### src/rtl/trees_pkg.sv
// trees_pkg
// Shared definitions for the tree-accelerator burst controller.
//   state_t            : controller FSM states
//   WORDS_PER_SAMPLE   : 64-bit feature words per sample (two 32-bit features
//                        per word) for the default 32-feature configuration
//   words_per_sample() : the same quantity for any feature count
//   mask_tail()        : zeroes the unused prediction bytes of a final word
package trees_pkg;

    typedef enum logic [2:0] {
        ST_IDLE,
        ST_LOAD,
        ST_START,
        ST_WAIT,
        ST_READ
    } state_t;

    localparam int DEFAULT_N_FEATURE = 32;
    localparam int WORDS_PER_SAMPLE  = DEFAULT_N_FEATURE / 2;

    function automatic int words_per_sample(input int n_feature);
        return n_feature / 2;
    endfunction

    // keep == 0 means every byte of the word carries a valid prediction.
    function automatic logic [63:0] mask_tail(input logic [63:0] word,
                                              input logic [2:0]  keep);
        logic [63:0] result;
        result = word;
        if (keep != 3'd0) begin
            for (int i = 0; i < 8; i++) begin
                if (i >= int'(keep)) begin
                    result[i*8 +: 8] = 8'h00;
                end
            end
        end
        return result;
    endfunction

endpackage

### src/rtl/trees_out_reg.sv
// trees_out_reg
// One-word output register with valid/ready hold. A word offered on the load
// side is captured when the register is empty or is being drained in the same
// cycle, so a continuously ready consumer sees one word per cycle.
// Ports:
//   clk, rst_n                      clock, asynchronous active-low reset
//   load_valid/load_ready           offer of the next word from the producer
//   load_data, load_last            word and end-of-stream marker
//   out_valid/out_ready             downstream handshake
//   out_data, out_last              held word and end-of-stream marker
module trees_out_reg #(
    parameter int W = 64
) (
    input  logic         clk,
    input  logic         rst_n,
    input  logic         load_valid,
    output logic         load_ready,
    input  logic [W-1:0] load_data,
    input  logic         load_last,
    output logic         out_valid,
    input  logic         out_ready,
    output logic [W-1:0] out_data,
    output logic         out_last
);

    assign load_ready = !out_valid || out_ready;

    always_ff @(posedge clk or negedge rst_n) begin
        if (!rst_n) begin
            out_valid <= 1'b0;
            out_data  <= '0;
            out_last  <= 1'b0;
        end else if (load_valid && load_ready) begin
            out_valid <= 1'b1;
            out_data  <= load_data;
            out_last  <= load_last;
        end else if (out_ready) begin
            // Data is left in place; only the qualifiers drop once consumed.
            out_valid <= 1'b0;
            out_last  <= 1'b0;
        end
    end

endmodule

### src/rtl/trees_burst_ctrl.sv
// trees_burst_ctrl
// Runs one inference burst on the tree accelerator: accepts a burst length,
// streams the feature words into the accelerator's feature memory, pulses
// acc_start, waits for acc_done (with a timeout), then streams the packed
// byte-wide predictions out.
// Ports:
//   clk, rst_n                               clock, asynchronous active-low reset
//   cfg_valid/cfg_ready, cfg_burst_len       burst request
//   in_valid/in_ready, in_data               feature word stream (sample-major)
//   acc_load_features, acc_feature_addr,
//   acc_features                             feature-memory write port
//   acc_burst_len, acc_start, acc_done       accelerator run control
//   acc_prediction_addr, acc_prediction      prediction read port (combinational)
//   out_valid/out_ready, out_data, out_last  prediction word stream
//   busy, error                              not idle / sticky fault
module trees_burst_ctrl
    import trees_pkg::*;
#(
    parameter int N_FEATURE      = 32,
    parameter int MAX_BURST      = 5000,
    parameter int TIMEOUT_CYCLES = 2**20
) (
    input  logic                                   clk,
    input  logic                                   rst_n,
    input  logic                                   cfg_valid,
    output logic                                   cfg_ready,
    input  logic [$clog2(MAX_BURST)-1:0]           cfg_burst_len,
    input  logic                                   in_valid,
    output logic                                   in_ready,
    input  logic [63:0]                            in_data,
    output logic                                   acc_load_features,
    output logic [$clog2(MAX_BURST*N_FEATURE)-1:0] acc_feature_addr,
    output logic [63:0]                            acc_features,
    output logic [$clog2(MAX_BURST)-1:0]           acc_burst_len,
    output logic                                   acc_start,
    input  logic                                   acc_done,
    output logic [$clog2(MAX_BURST)-1:0]           acc_prediction_addr,
    input  logic [63:0]                            acc_prediction,
    output logic                                   out_valid,
    input  logic                                   out_ready,
    output logic [63:0]                            out_data,
    output logic                                   out_last,
    output logic                                   busy,
    output logic                                   error
);

    localparam int LEN_W   = $clog2(MAX_BURST);
    localparam int FADDR_W = $clog2(MAX_BURST*N_FEATURE);
    localparam int TO_W    = $clog2(TIMEOUT_CYCLES + 1);
    localparam int WPS     = words_per_sample(N_FEATURE);

    state_t             state;
    logic [LEN_W-1:0]   burst_len_q;
    logic [FADDR_W-1:0] word_cnt;
    logic [TO_W-1:0]    wait_cnt;
    logic [LEN_W-1:0]   rd_cnt;

    logic               cfg_ok;
    logic               load_fire;
    logic [FADDR_W-1:0] last_word_addr;
    logic [LEN_W-1:0]   n_pred_words;
    logic               fetch_valid;
    logic               fetch_ready;
    logic               fetch_last;
    logic [63:0]        fetch_data;
    logic               out_fire;

    assign cfg_ok = (int'(cfg_burst_len) != 0) && (int'(cfg_burst_len) <= MAX_BURST);

    // Feature words are written straight through in the handshake cycle.
    assign cfg_ready         = (state == ST_IDLE);
    assign in_ready          = (state == ST_LOAD);
    assign load_fire         = in_valid && in_ready;
    assign acc_load_features = load_fire;
    assign acc_features      = in_data;
    assign acc_feature_addr  = word_cnt;
    assign acc_burst_len     = burst_len_q;
    assign acc_start         = (state == ST_START);
    assign busy              = (state != ST_IDLE);

    assign last_word_addr = FADDR_W'(burst_len_q) * FADDR_W'(WPS) - FADDR_W'(1);

    // Eight predictions per word, rounded up.
    assign n_pred_words = (burst_len_q >> 3) + LEN_W'(burst_len_q[2:0] != 3'd0);

    // The prediction port is combinational, so the read address doubles as the
    // fetch pointer; it only advances when the output register takes the word.
    assign acc_prediction_addr = rd_cnt;
    assign fetch_valid = (state == ST_READ) && (rd_cnt != n_pred_words);
    assign fetch_last  = (rd_cnt == n_pred_words - LEN_W'(1));
    assign fetch_data  = fetch_last ? mask_tail(acc_prediction, burst_len_q[2:0])
                                    : acc_prediction;
    assign out_fire    = out_valid && out_ready;

    trees_out_reg #(
        .W (64)
    ) u_out_reg (
        .clk        (clk),
        .rst_n      (rst_n),
        .load_valid (fetch_valid),
        .load_ready (fetch_ready),
        .load_data  (fetch_data),
        .load_last  (fetch_last),
        .out_valid  (out_valid),
        .out_ready  (out_ready),
        .out_data   (out_data),
        .out_last   (out_last)
    );

    // Burst sequencing. acc_done is only looked at in WAIT, so stray pulses
    // elsewhere have no effect.
    always_ff @(posedge clk or negedge rst_n) begin
        if (!rst_n) begin
            state       <= ST_IDLE;
            burst_len_q <= '0;
            word_cnt    <= '0;
            wait_cnt    <= '0;
            rd_cnt      <= '0;
            error       <= 1'b0;
        end else begin
            case (state)
                ST_IDLE: begin
                    if (cfg_valid) begin
                        if (cfg_ok) begin
                            burst_len_q <= cfg_burst_len;
                            error       <= 1'b0;
                            word_cnt    <= '0;
                            state       <= ST_LOAD;
                        end else begin
                            error <= 1'b1;
                        end
                    end
                end
                ST_LOAD: begin
                    if (load_fire) begin
                        if (word_cnt == last_word_addr) begin
                            word_cnt <= '0;
                            state    <= ST_START;
                        end else begin
                            word_cnt <= word_cnt + FADDR_W'(1);
                        end
                    end
                end
                ST_START: begin
                    wait_cnt <= '0;
                    state    <= ST_WAIT;
                end
                ST_WAIT: begin
                    if (acc_done) begin
                        wait_cnt <= '0;
                        rd_cnt   <= '0;
                        state    <= ST_READ;
                    end else if (wait_cnt == TO_W'(TIMEOUT_CYCLES - 1)) begin
                        wait_cnt <= '0;
                        error    <= 1'b1;
                        state    <= ST_IDLE;
                    end else begin
                        wait_cnt <= wait_cnt + TO_W'(1);
                    end
                end
                ST_READ: begin
                    if (fetch_valid && fetch_ready) begin
                        rd_cnt <= rd_cnt + LEN_W'(1);
                    end
                    if (out_fire && out_last) begin
                        rd_cnt <= '0;
                        state  <= ST_IDLE;
                    end
                end
                default: state <= ST_IDLE;
            endcase
        end
    end

endmodule

### config.mk
export PLATFORM = asap7
export DESIGN_NAME = trees_burst_ctrl
export DESIGN_NICKNAME = d
export VERILOG_FILES = /design/src/rtl/trees_pkg.sv /design/src/rtl/trees_out_reg.sv /design/src/rtl/trees_burst_ctrl.sv
export SDC_FILE = /design/constraint.sdc
export NUM_CORES = 1
export LEC_CHECK = 0
export BUFFER_PORTS_ARGS = -buffer_cell BUFx2_ASAP7_75t_R
export CAP_MARGIN = 20
export CORE_MARGIN = 3
export CORE_UTILIZATION = 37
export CORNER = WC
export DETAILED_ROUTE_END_ITERATION = 16
export PLACE_DENSITY = 0.62
export SYNTH_ARGS = -nofsm -noshare
export SYNTH_HDL_FRONTEND = slang
export SYNTH_SLANG_ARGS = --single-unit
### constraint.sdc
# times in ps, capacitances in fF
create_clock -name clk -period 820 [get_ports clk]
set_clock_uncertainty 10 [all_clocks]
set_input_delay 123 -clock clk [delete_from_list [all_inputs] [get_ports clk]]
set_output_delay 123 -clock clk [all_outputs]
set_load 2 [all_outputs]
==> results of run 1 <==
## power breakdown
part	internal, mW	switching (mW)	total, mW	leakage, nW
combinational	0.0556	0.0513	0.108	1290
sequential	0.106	0.0141	0.121	264
clock	0.0812	0.0678	0.149	96.5
## layout make-up
cell class / count / area, um2
Sequential cell: 135 / 51.18
Clock buffer: 19 / 3.747
Inverter: 130 / 5.701
Tie cell: 135 / 5.905
Timing Repair Buffer: 214 / 15.79
Tap cell: 134 / 3.907
Multi-Input combinational cell: 541 / 60.04
Clock inverter: 13 / 1.181
Fill cell: 1762 / 187.6
## worst max-delay path, cell delays in order (launching register included)
cell and delay, ps:
DFFASRHQNx1 133, AND3x4 97, OR3x1 70, OR3x1 65, XNOR2x1 43, OR5x1 108, NAND2x2 27, BUFx5 95
AO22x2 66
## metal layers
layer | GRT usage [%] | vias up
M1 | - | 3487
M2 | 15.33 | 5252
M3 | 11.71 | 624
M4 | 4.137 | 180
M5 | 1.873 | 32
M6 | 0.2389 | 0
M7 | 0 | -
## state kept, by name, summed over array words and instances (netlist names)
register / flops
u_out_reg.out_data: 64
wait_cnt: 21
acc_feature_addr: 18
acc_burst_len: 13
acc_prediction_addr: 13
state: 3
error: 1
u_out_reg.out_last: 1
u_out_reg.out_valid: 1
## how the worst min path moves through the flow
stage	cells past startpoint	to	start	slack (ps)
2_1_floorplan	2	wait_cnt[20]	wait_cnt[20]	82
3_3_place_gp	2	wait_cnt[20]	wait_cnt[20]	87
3_5_place_dp	2	wait_cnt[20]	wait_cnt[20]	87
4_1_cts	1	u_out_reg.out_data[14]	rst_n	9
5_1_grt	1	u_out_reg.out_data[9]	rst_n	4
6_report	1	u_out_reg.out_data[14]	rst_n	9
## cells in the mapped netlist, types with 4 or more instances
cell / count
AO221x1: 9
AO21x2: 4
OAI21x1: 18
OR4x1: 25
NAND3x1: 6
AND2x2: 20
NOR2x1: 12
BUFx3: 8
OR2x2: 17
OR5x1: 14
OA21x2: 31
NOR3x1: 4
XNOR2x2: 36
INVx1: 129
BUFx2: 105
BUFx6f: 12
DFFASRHQNx1: 135
OA211x2: 10
AO21x1: 36
AND3x1: 103
AO22x2: 56
AND4x1: 19
XOR2x2: 13
NAND2x1: 31
OR3x1: 47
AOI21x1: 4
## kinds of logic (layout without fill, tap and decap cells)
group | count (synthesis) | after routing
flip-flops | 135 | 135
AO/OA/AOI/OAI | 184 | 184
XOR/XNOR | 52 | 52
other | 1 | 135
adder cells (fa/ha/maj) | 1 | 1
buffers and inverters | 258 | 376
AND/OR/NAND/NOR | 304 | 304
## cells in the final DEF (no fill, tap or decap), types with 3 or more instances in the layout
cell	count
BUFx2	209
DFFASRHQNx1	135
TIEHIx1	135
INVx1	129
AND3x1	103
AO22x2	56
OR3x1	47
XNOR2x2	36
AO21x1	36
NAND2x1	31
OA21x2	31
OR4x1	25
AND2x2	20
AND4x1	19
OAI21x1	18
OR2x2	17
BUFx10	17
OR5x1	14
XOR2x2	13
NOR2x1	12
OA211x2	10
AO221x1	9
NAND3x1	6
INVx3	5
NOR3x1	4
AOI21x1	4
AO21x2	4
INVx5	4
AND5x1	3
AO211x2	3
XNOR2x1	3
AOI211x1	3
==> impl_metrics.toml, run 1 <==
[yosys]
synth_comb_area_leader = "simple AND/OR/NAND/NOR gates"
synth_compound_area_share_pct = 17.91
ys_ff_latch = 135
syn-cell-area_um2 = 127.7
synth_area_leaders = "DFFASRHQNx1 (40%), AND3x1 (7.1%), AO22x2 (6.4%)"
synth_warnings = 1
synth_xor_area_share_pct = 6.565
postSynthCellCount = 935
synth_top_area_share_pct = 40.07
syn_avg_cell_area_um2 = 0.1366
synth_flop_cell = "DFFASRHQNx1"
yosysTopAreaCell = "DFFASRHQNx1"
yosysSeqAreaShare_pct = 40.07
yosys.cell_types.count = 46
yosys.area_share.simple_pct = 22.43
synthArstFlopShare_pct = 100.0
synth_fa_ha_area_share_pct = 0.1028

[sta]
setup_viol = 0
min_period_ps = 770.3
timing.final.hold_violations = 0
finalCritPeriodShare_pct = 93.94
tightest_slew_ps = 250.2
fmax_mhz = 1298
slew_headroom_pct = 21.82
final_max_slew_viol_count = 0
whs_ps = 8.884
worst_slack_ps = 49.67
rsz0062_at_grt = "no"
finalSetupTns_ps = 0

[clock_network]
clk_path_buf_depth = 2
clock_latency_ps = 127
clock_sinks = 135
htreeDepth = 4
cts_tree = "done"
clk_pin_slew_worst_paths_ps = 24
numCtsBuffers = 17
hold_buffers = 0
cts_setup_buffers = 0
cts_resized = 0
cts-root-buf = "BUFx4"

[critical_path]
crit_path_start_kind = "flip-flop"
crit_start = "acc_burst_len[2]"
ff2ff_path_depth = 8
end_kind = "flip-flop"
crit_arrival_ps = 855
r2r_start = "acc_burst_len[2]"
r2r_slack_ps = 50
r2r_end = "u_out_reg.out_data[21]"
crit_type = "flip-flop to flip-flop"
crit_required_ps = 904
crit_path_max_fanout = 64
cp-endpoint = "u_out_reg.out_data[21]"

[power]
p_total_mw = 0.3781
irDropWorstVdd_mv = 1.119
leakage_nw = 1653
p_per_area_mw_per_mm2 = 2564

[routing]
vias = 9575
m3_length_um = 1474
drt_iter0_drc = 283
totalWireLength_um = 3490
final_antenna_net_count = 0
top_layer_used = "M6"
drcViolationCount = 0
wl_m4_um = 496
viasPerCell = 7.248
post_drt_wl_per_cell_um = 2.642
wl_m2_um = 1371
first_pass_iters = 4

[finish]
area_growth_pct = 15.46
nNetsFinal = 1321
final_cells = 1321
num_antenna_cells = 0
layout-drive-gt1-share_pct = 37.66
finalInstanceArea_um2 = 147.4
final_util_pct = 44.01

[floorplan]
die_h_um = 24.58
ios = 327
die_w_um = 24.58
core_um2 = 335.1
row_count = 67
initial_core_util_pct = 38.11
die_area_um2 = 604.1

[global_route]
grt_max_degree = 80
track_usage_pct = 6.735
grt-ovfl-total = 0
grt_pass1_vias = 8324
grt_pass1_wl_um = 5116

[hold_path]
hold_class = "primary input to async pin"

[place]
place_congestion = 0.5624
dp_slack_ps = 66.72
dp_cells = 1289
place.detailed.hpwl_um = 2687
postPlaceCellArea_um2 = 142.5
io_buffers = 198

[outcome]
outcome = "completed"

[run]
maxCapViolations = 0
(Power assumes the default switching activity.)
==> run 2: changes to the inputs <==
--- a/config.mk
+++ b/config.mk
@@ -10,6 +10,7 @@
 export CORE_MARGIN = 3
 export CORE_UTILIZATION = 37
 export CORNER = WC
+export CTS_BUF_LIST = BUFx4_ASAP7_75t_R BUFx8_ASAP7_75t_R
 export DETAILED_ROUTE_END_ITERATION = 16
 export PLACE_DENSITY = 0.62
 export SYNTH_ARGS = -nofsm -noshare
==> run 2 against run 1 <==
  * Clock-buffer cell count fell by 1
  * Sequential share of layout area rose by 0.14 points
  * Register-to-register slack hardly changed
  * Combinational power about the same
  * Cell count did not move
  * Utilization fell by 0.18 points
  * Sequential power about the same
  * Largest cell class unchanged
  * Largest power group unchanged
==> impl_metrics.toml, run 2 (synthesis results as in run 1) <==
[finish]
seq_area_um2 = 51.18
fillCellCount = 1764
largest_register_ffs = 64
layout-drive-gt1-share_pct = 37.66
largest_register = "u_out_reg.out_data"
nNetsFinal = 1321
most-common-layout-cells = "BUFx2 (209), DFFASRHQNx1 (135), TIEHIx1 (135)"
multi_input_area_um2 = 60.04
num_antenna_cells = 0
area_growth_pct = 14.98
final_util_pct = 43.82
final_common_cell = "BUFx2"

[global_route]
grt_pass1_vias = 8329
grt_pass1_wl_um = 5112
track_usage_pct = 6.733
grt_max_degree = 80
grt-ovfl-total = 0

[clock_network]
clk_path_buf_depth = 2
numCtsBuffers = 17
cts_resized = 0
clock_latency_ps = 119
clock_sinks = 135
cts_setup_buffers = 0
hold_buffers = 0
clk_pin_slew_worst_paths_ps = 26
htreeDepth = 4
cts_tree = "done"
cts-root-buf = "BUFx4"

[sta]
finalCritPeriodShare_pct = 93.99
tightest_slew_ps = 248.5
final_max_slew_viol_count = 0
fmax_mhz = 1298
rsz0062_at_grt = "no"
min_period_ps = 770.7
setup_viol = 0
finalSetupTns_ps = 0
timing.final.hold_violations = 0
slew_headroom_pct = 22.36

[place]
place.detailed.hpwl_um = 2687
io_buffers = 198
place_congestion = 0.5624

[routing]
first_pass_iters = 6
drcViolationCount = 0
final_antenna_net_count = 0
post_drt_wl_per_cell_um = 2.641
vias = 9653
totalWireLength_um = 3489
drt_iter0_drc = 275
viasPerCell = 7.307

[power]
leakage_nw = 1635
p_total_mw = 0.3577
irDropWorstVdd_mv = 1.011
p_per_area_mw_per_mm2 = 2436

[floorplan]
row_count = 67
die_w_um = 24.58
die_h_um = 24.58
initial_core_util_pct = 38.11
core_um2 = 335.1
die_area_um2 = 604.1
ios = 327

[critical_path]
crit_path_max_fanout = 64
cpMaxStageDelayCell = "DFFASRHQNx1"
crit_type = "flip-flop to flip-flop"
critPathTopFamily = "simple AND/OR/NAND/NOR gates"
end_kind = "flip-flop"
max_stage_delay_ps = 134
path_buf_inv = 1
crit_path_start_kind = "flip-flop"
crit_chain = "AND3x4, OR3x1, OR3x1, XNOR2x1, OR5x1, NAND2x2, BUFx5, AO22x2"
crit_arrival_ps = 848
crit_required_ps = 897
critical_path.most_common_cell = "OR3x1"

[run]
maxCapViolations = 0

[outcome]
outcome = "completed"

[hold_path]
hold_class = "primary input to async pin"
[run 2: changes by cell type in the layout (fill, tap and decap cells not counted)]
cell    previous run  this run
INVx2              1         2
BUFx8              1        17
BUFx10            17         0
[run 2: final timing paths]
| check | from | endpoint | slack (ps) | depth (start not counted) |
|---|---|---|---|---|
| max in group asynchronous | rst_n | wait_cnt[15] | 575 | 2 |
| worst max-delay path | acc_burst_len[2] | u_out_reg.out_data[21] | 49 | 8 |
| worst max register to register | acc_burst_len[2] | u_out_reg.out_data[21] | 49 | 8 |
| min in group clk | cfg_burst_len[11] | acc_burst_len[11] | 29 | 2 |
| worst min register to register | wait_cnt[20] | wait_cnt[20] | 88 | 2 |
| worst min-delay path | rst_n | u_out_reg.out_data[14] | 15 | 1 |
[run 2: worst register-to-register path, delay by kind of cell, from the launching register on]
family / cells / stage delay, ps
compound gates: 1 / 82
simple gates: 5 / 375
buf+inv: 1 / 95
xor+xnor: 1 / 44
flops: 1 / 134
[run 2: per-layer routing]
metal	wire length, um	share of wire, %	track usage, %
M3	1480	42	11.70
M6	8	0.23	0.2389
M7	0	0	0
M5	141	4.0	1.892
M2	1361	39	15.33
M4	496	14	4.118
[run 2: through the flow]
step                instances  hold slack [ps]  area, um2  setup slack [ps]
finish                   1321            15.17      146.8             49.31
global placement         1289            86.68      142.5             78.98
CTS                      1321            16.20      146.8             63.04
global route             1321            10.30      146.8             30.49
detailed placement       1289            86.77      142.5             66.72
floorplan                1069            82.34      133.6             180.5
[run 2: cell type report]
class	count	area share, %
Multi-Input combinational cell	541	40.89
Sequential cell	135	34.85
Timing Repair Buffer	214	10.75
Tie cell	135	4.021
Inverter	130	3.882
Tap cell	134	2.661
Clock buffer	18	2.095
Clock inverter	14	0.8440
[run 2: where the power goes]
group          switching [mW]  leakage (nW)  internal [mW]
sequential             0.0141           264          0.106
combinational          0.0513          1290         0.0556
clock                  0.0652          77.9         0.0636
total                   0.131          1630          0.225
